### src/rtl/hazard_stall_unit.sv
// hazard_stall_unit: load-use and mul/div hazard detection driving PC/IF-ID write enables, flush and bubble mux.
module hazard_stall_unit #(
  parameter int REG_ADDR_W = 5,
  parameter int LOAD_STALL = 1,
  parameter int MD_LAT     = 4,
  parameter int CNT_W      = 4
) (
  input  logic                  clk,
  input  logic                  rst_n,
  input  logic                  id_ex_mem_read,
  input  logic [REG_ADDR_W-1:0] id_ex_reg_rt,
  input  logic [REG_ADDR_W-1:0] if_id_reg_rs,
  input  logic [REG_ADDR_W-1:0] if_id_reg_rt,
  input  logic                  if_id_uses_rt,
  input  logic                  if_id_md_use,
  input  logic                  ex_md_start,
  input  logic                  branch_taken,
  output logic                  pc_write,
  output logic                  if_id_write,
  output logic                  mux_select_stall,
  output logic                  if_id_flush,
  output logic                  md_busy,
  output logic [CNT_W-1:0]      stall_cnt
);
  typedef enum logic {IDLE, LD_STALL} state_t;
  state_t     state;
  logic [2:0] ld_cnt;
  logic [3:0] md_cnt;
  logic       ld_hit, md_stall, stall;
  assign ld_hit = id_ex_mem_read && id_ex_reg_rt != '0 &&
                  (id_ex_reg_rt == if_id_reg_rs || (if_id_uses_rt && id_ex_reg_rt == if_id_reg_rt));
  assign md_busy  = md_cnt != 4'd0;
  assign md_stall = md_busy && if_id_md_use;
  assign stall    = (state == IDLE && ld_hit) || state == LD_STALL || md_stall;
  // Outputs are gated by rst_n so an asserted reset releases the pipeline at once.
  always_comb begin
    pc_write         = !rst_n || branch_taken || !stall;
    if_id_write      = !rst_n || branch_taken || !stall;
    mux_select_stall = rst_n && (branch_taken || stall);
    if_id_flush      = rst_n && branch_taken;
  end
  always_ff @(posedge clk or negedge rst_n) begin
    if (!rst_n) begin
      state     <= IDLE;
      ld_cnt    <= 3'd0;
      md_cnt    <= 4'd0;
      stall_cnt <= '0;
    end else begin
      if (branch_taken) begin
        state  <= IDLE;
        ld_cnt <= 3'd0;
      end else if (state == IDLE) begin
        if (ld_hit) begin
          ld_cnt <= 3'(LOAD_STALL - 1);
          state  <= (LOAD_STALL > 1) ? LD_STALL : IDLE;
        end
      end else begin
        ld_cnt <= ld_cnt - 3'd1;
        state  <= (ld_cnt == 3'd1) ? IDLE : LD_STALL;
      end
      md_cnt    <= ex_md_start ? 4'(MD_LAT) : (md_busy ? md_cnt - 4'd1 : 4'd0);
      stall_cnt <= pc_write ? '0 : (&stall_cnt ? stall_cnt : stall_cnt + 1'b1);
    end
  end
endmodule
### config.mk
export PLATFORM = ihp-sg13g2
export DESIGN_NAME = hazard_stall_unit
export DESIGN_NICKNAME = d
export VERILOG_FILES = /design/src/rtl/hazard_stall_unit.sv
export SDC_FILE = /design/constraint.sdc
export NUM_CORES = 1
export LEC_CHECK = 0
export BUFFER_PORTS_ARGS = -buffer_cell sg13g2_buf_4
export CAP_MARGIN = 20
export CORE_AREA = 24 24 87 90
export CTS_BUF_LIST = sg13g2_buf_16
export CTS_CLUSTER_SIZE = 5
export DETAILED_ROUTE_END_ITERATION = 16
export DIE_AREA = 0 0 111 114
export PLACE_DENSITY = 0.64
export SLEW_MARGIN = 20
export SYNTH_ARGS = -nofsm -noshare
export SYNTH_HDL_FRONTEND = slang
export SYNTH_SLANG_ARGS = --single-unit
### constraint.sdc
create_clock -name clk -period 3.8 [get_ports clk]
set_clock_uncertainty 0.05 [all_clocks]
set_input_delay 0.76 -clock clk [delete_from_list [all_inputs] [get_ports clk]]
set_output_delay 0.76 -clock clk [all_outputs]
set_load 0.005 [all_outputs]
==> summary.txt, run 1 <==
status -> complete, no violations
post-synthesis compound-gate area fraction -> 11.6%
final net count -> 139
MaxCap Viol Count -> 0
unrepaired setup endpoints after global routing -> no
largest net degree at the start of global routing -> 9
Leak -> 137 nW
most frequent cells in the layout -> 30 x buf_4, 12 x dfrbpq_1, 11 x xor2_1
sequential share of the synthesized area -> 45.1%
maximum VDD drop -> 1.43 mV
Hold Violations, Final -> 0
FP Rows -> 16
mux cell area share after synthesis -> 0%
Layout area overhead -> 44.4%
Post-DP HPWL -> 2510 µm
number of synthesized register bits -> 12
crit end category -> output pin
# diodes -> 0
GRT Total Usage -> 3.48%
setup TNS -> 0 ps
vias per inst -> 5.41
IO buf count -> 30
Synth area leader -> dfrbpq_1
Fin Hold WS -> 238 ps
DR DRC count -> 0
Die W -> 111 µm
data required time of the worst path -> 2990 ps
Post-CTS Setup Bufs -> 0
Synth cell types -> 23
post_cts resized -> 0
share of post-route cells with drive strength above 1 -> 30.4%
power density cells -> 202 nW/µm²
largest family of logic cells by synthesized area -> simple AND/OR/NAND/NOR gates
initial antenna violation count -> 0
clk buf depth -> 2
htree depth -> 1
Die Y -> 114 µm
area of the mapped netlist -> 1300 µm²
CTS buffer count -> 3
first-pass GRT wire length -> 4620 µm
drt total wl -> 2890 µm
top_reg_cell synth -> dfrbpq_1
Worst slew margin -> 89.0%
GP Congestion -> 0.546
final number of setup-violating endpoints -> 0
clock-pin slew on the worst setup and hold paths -> 20 ps
CTS root buf -> buf_16
Starting Density -> 34.3%
Slew @ Worst Pin -> 277 ps
Fillers -> 215
upper clock frequency limit -> 394 MHz
Clock Sinks -> 12
drt first pass iters -> 4
syn nets -> 103
Hold Crit Class -> reg2reg
vias in the first global route -> 703
DR iter-0 viols -> 18
simple-gate share of the synthesized area -> 27.7%
Final Util -> 49.5%
Vias -> 622
global route overflow -> 0
# IOs -> 31
arrival time worst endpoint -> 1730 ps
Synth top area share -> 45.1%
tap cells -> 0
die area -> 12700 µm²
Slew Viols, Final -> 0
crit path kind -> in2out
CP Launch Type -> input port
most common cell after layout, fill and taps aside -> buf_4
routed len/inst -> 25.2 µm
max-fanout violation count -> 0
yosys warns -> 1
Synth Instances -> 81
worst skew pair latency -> 120 ps
core area -> 3800 µm²
ranking of synthesized cells by area -> dfrbpq_1 45%, xor2_1 12%, o21ai_1 5.6%
Design Power -> 0.380 mW
CP max FO -> 5
syn avg cell area -> 16.1 µm²
post-synthesis xor/xnor area fraction -> 13.4%
CTS tree -> built
DRT antenna net count -> 0
Tcrit/Tclk final -> 66.8%
minimum clock period -> 2540 ps
cts hold-fix bufs -> 0
where the power goes:
group / internal (mW) / total, mW / switching, mW
sequential: 0.180 / 0.183 / 0.00363
clock: 0.115 / 0.151 / 0.0362
combinational: 0.0265 / 0.0454 / 0.0189
total: 0.321 / 0.380 / 0.0587
worst max-delay path, stage by stage:
cell and delay (ps):
buf_4 70, xor2_1 110, nor4_2 150, a22oi_1 170, o21ai_1 240, nand2_1 140, buf_4 100
path summary, 6_finish.rpt:
path                                 start      endpoint  slack, ps  cells past startpoint
setup / recovery           id_ex_reg_rt[0]      pc_write       1260                      7
hold / removal                   md_cnt[3]     md_cnt[3]        240                      2
setup reg to reg                 md_cnt[0]  stall_cnt[2]       2670                      6
hold reg to reg                  md_cnt[3]     md_cnt[3]        240                      2
max in group asynchronous            rst_n     md_cnt[3]       2700                      2
min in group asynchronous            rst_n     ld_cnt[1]        780                      1
metrics by stage:
step / area (µm²) / instances / setup slack (ps)
6_report: 1880 / 115 / 1260
5_1_grt: 1880 / 115 / 1180
4_1_cts: 1880 / 115 / 1280
3_5_place_dp: 1750 / 112 / 1280
3_3_place_gp: 1750 / 112 / 1320
2_1_floorplan: 1300 / 81 / 1480
routing by layer:
metal / track usage, % / vias up / wire length (µm)
Metal1: - / 354 / -
Metal2: 8.52 / 268 / 1500
Metal3: 5.74 / 0 / 1390
Metal4: 0 / 0 / 0
Metal5: 0 / - / 0
registers in the layout, indices dropped and copies added, names as in the netlist:
signal,flops
stall_cnt,4
ld_cnt,3
state,1
md_cnt,4
kinds of logic (layout without fill, tap and decap cells):
kind of cell,Yosys count,in the layout
AO/OA/AOI/OAI,16,16
buffers and inverters,5,39
XOR/XNOR,12,12
AND/OR/NAND/NOR,36,36
flip-flops,12,12
cell type report:
| type | instances | area, µm² | share of cell area, % |
|---|---|---|---|
| clock buffers | 3 | 136 | 7.23 |
| inverters | 4 | 21.8 | 1.16 |
| multi-input cells | 64 | 686 | 36.5 |
| flip-flops and latches | 12 | 588 | 31.2 |
| repair buffers | 32 | 450 | 23.9 |
synthesized netlist by cell type (all sizes together) (2+ instances only):
library cell,count
a21oi,6
and2,5
and3,3
dfrbpq,12
inv,4
nand2,4
nand2b,2
nand3b,2
nor2,6
nor2b,3
nor3,6
o21ai,8
xor2,11
Note: power is estimated with default switching activity, not from simulation.
==> run 2, diff against run 1 <==
- ABC_AREA: unset -> 1
- PLACE_DENSITY: 0.64 -> 0.67
- clock period: 3.8 -> 2.3 ns (I/O delays scaled with it)
==> run 2 against run 1 <==
Compared with the run above: sequential power rose by 62%; critical path type unchanged; global-route usage fell by 0.36 points; critical endpoint is now if_id_write; cell area rose by 0.48%; via count rose by 5.3%; worst hold slack got worse by 7.4 ps.
==> summary.txt, run 2 <==
Starting Density -> 34.5% (+0.24 points)
power density cells -> 323 nW/µm² (+60%)
Post-CTS Setup Bufs -> 0 (unchanged)
Clock Sinks -> 12 (unchanged)
minimum clock period -> 1840 ps
top_reg_cell synth -> dfrbpq_1
Slew @ Worst Pin -> 228 ps (-48.2 ps)
# IOs -> 31 (unchanged)
DR iter-0 viols -> 16 (-2)
max incr delay on CP -> 210 ps (-30 ps)
placed cell area -> 1750 µm² (+0.52%)
drt total wl -> 2780 µm (-3.8%)
vias per inst -> 5.00 (-7.6%)
CTS buffer count -> 3 (unchanged)
yosys warns -> 1 (unchanged)
die area -> 12700 µm² (unchanged)
routed len/inst -> 21.3 µm (-16%)
most common cell after layout, fill and taps aside -> buf_4
Die W -> 111 µm (unchanged)
IO buf count -> 30 (unchanged)
Hold Violations, Final -> 0 (unchanged)
end of the critical path -> if_id_write
initial antenna violation count -> 0 (unchanged)
first-pass GRT wire length -> 4260 µm (-7.6%)
design area -> 1890 µm² (+0.48%)
Synth area leader -> dfrbpq_1
htree depth -> 1 (unchanged)
drt first pass iters -> 4 (unchanged)
Slew Viols, Final -> 0 (unchanged)
ranking of synthesized cells by area -> dfrbpq_1 45%, nand2_1 13%, nor2_1 6.1%
CTS tree -> built
arrival time worst endpoint -> 1330 ps (-400 ps)
crit end category -> output pin
storage element area -> 588 µm² (unchanged)
Synth top area share -> 44.8% (-0.31 points)
Tcrit/Tclk final -> 80.1%
post_cts resized -> 0 (unchanged)
setup TNS -> 0 ps (unchanged)
syn avg cell area -> 13.5 µm² (-16%)
Synth Instances -> 97 (+20%)
unrepaired setup endpoints after global routing -> no
crit-path cells -> buf_4 > xnor2_1 > nand2_1 > nor2b_1 > nand2_1 > nand2_1 > nand2_2 > nand3_1 > nand3_1 > buf_4
clock-pin slew on the worst setup and hold paths -> 20 ps (about the same)
CTS root buf -> buf_16
Hold Path Depth -> 1 (-1)
DRT antenna net count -> 0 (unchanged)
Synth cell types -> 19 (-17%)
max-fanout violation count -> 0 (unchanged)
most instantiated cells after synthesis -> 23 x nand2_1, 12 x dfrbpq_1, 11 x inv_1, 11 x nor2_1, 7 x nor2b_1
final net count -> 155 (+12%)
DR DRC count -> 0 (unchanged)
Vias -> 655 (+5.3%)
most frequent CP cell -> nand2_1
FP Rows -> 16 (unchanged)
Worst slew margin -> 90.9% (+1.9 points)
cts hold-fix bufs -> 0 (unchanged)
status -> complete, no violations
Die Y -> 114 µm (unchanged)
Leak -> 135 nW (-1.5%)
CP Launch Type -> input port
CP max FO -> 6 (+1)
number of synthesized register bits -> 12 (unchanged)
upper clock frequency limit -> 543 MHz
area of the multi-input gates -> 642 µm² (-6.3%)
final number of setup-violating endpoints -> 0 (unchanged)
MaxCap Viol Count -> 0 (unchanged)
FF-to-FF Start -> md_cnt[0]
slowest CP cell -> nand3_1
crit path from -> id_ex_reg_rt[2]
most frequent cells in the layout -> 30 x buf_4, 23 x nand2_1, 12 x dfrbpq_1
# diodes -> 0 (unchanged)
Hold Crit Class -> reg2reg
GP Congestion -> 0.508 (-6.9%)
tap cells -> 0 (unchanged)
R2R depth -> 7 (+1)
Final Util -> 49.7% (+0.24 points)
data required time of the worst path -> 1790 ps (-1200 ps)
share of post-route cells with drive strength above 1 -> 29.0% (-1.4 points)
top flop regs -> md_cnt: 4 flops, stall_cnt: 4 flops, ld_cnt: 3 flops
syn nets -> 119 (+16%)
Fillers -> 218 (+1.4%)
Fin Hold WS -> 231 ps (-7.36 ps)
crit path kind -> in2out
core area -> 3800 µm² (unchanged)
Post-DP HPWL -> 2490 µm (-0.61%)
GRT Total Usage -> 3.11% (-0.36 points)
top-count cell post-synth -> nand2_1
area of the mapped netlist -> 1310 µm² (+0.70%)
vias in the first global route -> 678 (-3.6%)
global route overflow -> 0 (unchanged)
reg-to-reg slack, setup -> 1220 ps (-1450 ps)
maximum VDD drop -> 1.26 mV (-12%)
sequential share of the synthesized area -> 44.8% (-0.31 points)
Design Power -> 0.611 mW (+61%)
r2r endpoint -> stall_cnt[2]
largest net degree at the start of global routing -> 8 (-1)
Layout area overhead -> 44.1%
clk buf depth -> 2 (unchanged)
worst skew pair latency -> 120 ps (about the same)
run 2: cell types whose count changed after synthesis, moves of 4 or more:
cell | previous run | this run
nand2_1 | 4 | 23
inv_1 | 4 | 11
xor2_1 | 11 | 4
and2_1 | 5 | 0
nor2_1 | 6 | 11
nand3_1 | 0 | 4
nor2b_1 | 3 | 7
nor3_1 | 5 | 1
run 2: worst min-delay path by stage:
stage | start | endpoint | slack [ps]
finish | md_cnt[0] | md_cnt[0] | 230
global route | md_cnt[0] | md_cnt[0] | 250
CTS | md_cnt[0] | md_cnt[0] | 230
detailed placement | md_cnt[0] | md_cnt[0] | 220
global placement | md_cnt[0] | md_cnt[0] | 200
floorplan | md_cnt[0] | md_cnt[0] | 190
run 2: power by group:
group          internal [mW]  total (mW)  switching [mW]
Combinational         0.0404      0.0697          0.0292
Clock                  0.190       0.244          0.0548
Sequential             0.293       0.297         0.00404
Total                  0.523       0.611          0.0881
run 2: cell type report:
cell class              instances  area share (%)
multi-input cells              71            34.0
repair buffers                 32            23.8
inverters                      13            3.93
clock buffers                   3            7.20
flip-flops and latches         12            31.1
run 2: kinds of logic (layout without fill, tap and decap cells):
logic type             after synthesis  count (layout)  share of synthesized area, %
AO/OA/AOI/OAI                        9               9                          6.22
XOR/XNOR                             8               8                          8.85
buffers and inverters               14              48                          6.22
flip-flops                          12              12                          44.8
multiplexers                         1               1                          1.38
AND/OR/NAND/NOR                     53              53                          32.5
run 2: worst max-delay path: cells and delay by family:
kind	cells	cell delay, ps
and+or+nand+nor	7	560
buffers and inverters	2	220
xor gates and xnor gates	1	90
run 2: layer usage:
metal | vias to the layer above | wire [µm] | global-route usage [%]
Metal5 | - | 0 | 0
Metal4 | 0 | 16 | 0
Metal3 | 4 | 977 | 4.23
Metal2 | 272 | 1790 | 8.87
Metal1 | 379 | - | -
run 2: per-stage QoR:
stage,cells,setup slack [ps]
2_1_floorplan,97,691
3_3_place_gp,128,467
3_5_place_dp,128,435
4_1_cts,131,439
5_1_grt,131,330
6_report,131,458
==> run 3, diff against run 2 <==
- clock period: 2.3 -> 1.55 ns (I/O delays scaled with it)
==> run 3 against run 2 <==
Compared with the run above: core utilization unchanged; die area unchanged; via count down 1.5%; register-to-register slack worse by 740 ps; global-route usage up 0.099 points; critical path depth unchanged; non-clock buffer count unchanged; largest cell class unchanged; highest routed layer is now Metal3.
==> summary.txt, run 3 (synthesized netlist as in run 2, its figures left out) <==
max-fanout violation count -> 0 (unchanged)
cts hold-fix bufs -> 0 (unchanged)
r2r endpoint -> stall_cnt[0]
# diodes -> 0 (unchanged)
R2R depth -> 8 (+1)
CTS tree -> built
IO buf count -> 30 (unchanged)
largest net degree at the start of global routing -> 9 (+1)
Design Power -> 0.911 mW (+49%)
data required time of the worst path -> 1190 ps (-600 ps)
post_cts resized -> 0 (unchanged)
first-pass GRT wire length -> 4410 µm (+3.4%)
routed len/inst -> 21.1 µm (-0.50%)
Fillers -> 223 (+2.3%)
Post-CTS Setup Bufs -> 0 (unchanged)
FF-to-FF Start -> md_cnt[0]
Clock Sinks -> 12 (unchanged)
storage element area -> 588 µm² (unchanged)
share of post-route cells with drive strength above 1 -> 29.0% (unchanged)
Die W -> 111 µm (unchanged)
status -> complete, no violations
most frequent cells in the layout -> 30 x buf_4, 23 x nand2_1, 12 x dfrbpq_1
Leak -> 134 nW (-0.30%)
design area -> 1890 µm² (unchanged)
die area -> 12700 µm² (unchanged)
Layout area overhead -> 44.1% (unchanged)
crit path kind -> in2out
Hold Crit Class -> reg2reg
top flop regs -> md_cnt: 4 flops, stall_cnt: 4 flops, ld_cnt: 3 flops
power density cells -> 482 nW/µm² (+49%)
setup TNS -> 0 ps (unchanged)
MaxCap Viol Count -> 0 (unchanged)
initial antenna violation count -> 0 (unchanged)
reg-to-reg slack, setup -> 480 ps (-740 ps)
CTS root buf -> buf_16
# IOs -> 31 (unchanged)
drt total wl -> 2770 µm (-0.50%)
Tcrit/Tclk final -> 91.1%
clock-pin slew on the worst setup and hold paths -> 20 ps (about the same)
GRT Total Usage -> 3.21% (+0.099 points)
CP Launch Type -> input port
CP max FO -> 3 (-3)
minimum clock period -> 1410 ps
WHS Endpoint -> md_cnt[0]
placed cells -> 128 (unchanged)
upper clock frequency limit -> 708 MHz
clk buf depth -> 2 (unchanged)
Slew @ Worst Pin -> 228 ps (-0.213 ps)
htree depth -> 1 (unchanged)
Vias -> 645 (-1.5%)
DR iter-0 viols -> 13 (-3)
Final Util -> 49.7% (unchanged)
vias in the first global route -> 715 (+5.5%)
CTS buffer count -> 3 (unchanged)
Hold Violations, Final -> 0 (unchanged)
Slew Viols, Final -> 0 (unchanged)
DR DRC count -> 0 (unchanged)
FP Rows -> 16 (unchanged)
Hold Path Depth -> 1 (unchanged)
post-route insts no fill -> 131 (unchanged)
placed cell area -> 1750 µm² (unchanged)
most common cell after layout, fill and taps aside -> buf_4
maximum VDD drop -> 6.13 mV (+390%)
Post-DP HPWL -> 2470 µm (-0.86%)
final net count -> 155 (unchanged)
Die Y -> 114 µm (unchanged)
unrepaired setup endpoints after global routing -> no
HP Start -> md_cnt[0]
Worst slew margin -> 90.9% (about the same)
area of the multi-input gates -> 642 µm² (unchanged)
Starting Density -> 34.5% (unchanged)
tap cells -> 0 (unchanged)
drt first pass iters -> 2 (-2)
final number of setup-violating endpoints -> 0 (unchanged)
core area -> 3800 µm² (unchanged)
GP Congestion -> 0.510 (+0.35%)
worst skew pair latency -> 120 ps (about the same)
DRT antenna net count -> 0 (unchanged)
vias per inst -> 4.92 (-1.5%)
arrival time worst endpoint -> 1050 ps (-280 ps)
global route overflow -> 0 (unchanged)
crit end category -> output pin
-- run 3: critical path: stages --
cell and delay [ps]:
buf_4 80, xnor2_1 90, nand2_1 60, nor2b_1 70, nand2_1 60, nand2_1 50, nand2_2 50, nand3_1 50
nand3_1 120, buf_4 110
-- run 3: cell type report --
type | count | share of cell area [%]
Multi-Input combinational cell | 71 | 34.0
Inverter | 13 | 3.93
Sequential cell | 12 | 31.1
Timing Repair Buffer | 32 | 23.8
Clock buffer | 3 | 7.20
-- run 3: through the flow --
| stage | setup slack [ps] | hold slack [ps] |
|---|---|---|
| 2_1_floorplan | 241 | 192 |
| 3_3_place_gp | 101 | 202 |
| 3_5_place_dp | 112 | 209 |
| 4_1_cts | 109 | 216 |
| 5_1_grt | 32.9 | 243 |
| 6_report | 137 | 215 |
-- run 3: report_power, final --
part	total (mW)	switching (mW)	internal [mW]
logic	0.103	0.0433	0.0600
clock network	0.368	0.0864	0.281
registers	0.440	0.00519	0.435
total	0.911	0.135	0.776
-- run 3: worst max path at each step --
stage                          from     endpoint
finish              id_ex_reg_rt[2]  if_id_write
floorplan           id_ex_reg_rt[2]     pc_write
global route        id_ex_reg_rt[0]  if_id_write
CTS                 id_ex_reg_rt[2]  if_id_write
global placement    id_ex_reg_rt[2]  if_id_write
detailed placement  id_ex_reg_rt[2]  if_id_write
-- run 3: layer usage --
| metal | GRT usage, % | wire [µm] | up-vias |
|---|---|---|---|
| Metal5 | 0 | 0 | - |
| Metal4 | 0 | 0 | 0 |
| Metal3 | 4.77 | 1010 | 0 |
| Metal2 | 8.60 | 1760 | 268 |
| Metal1 | - | - | 377 |
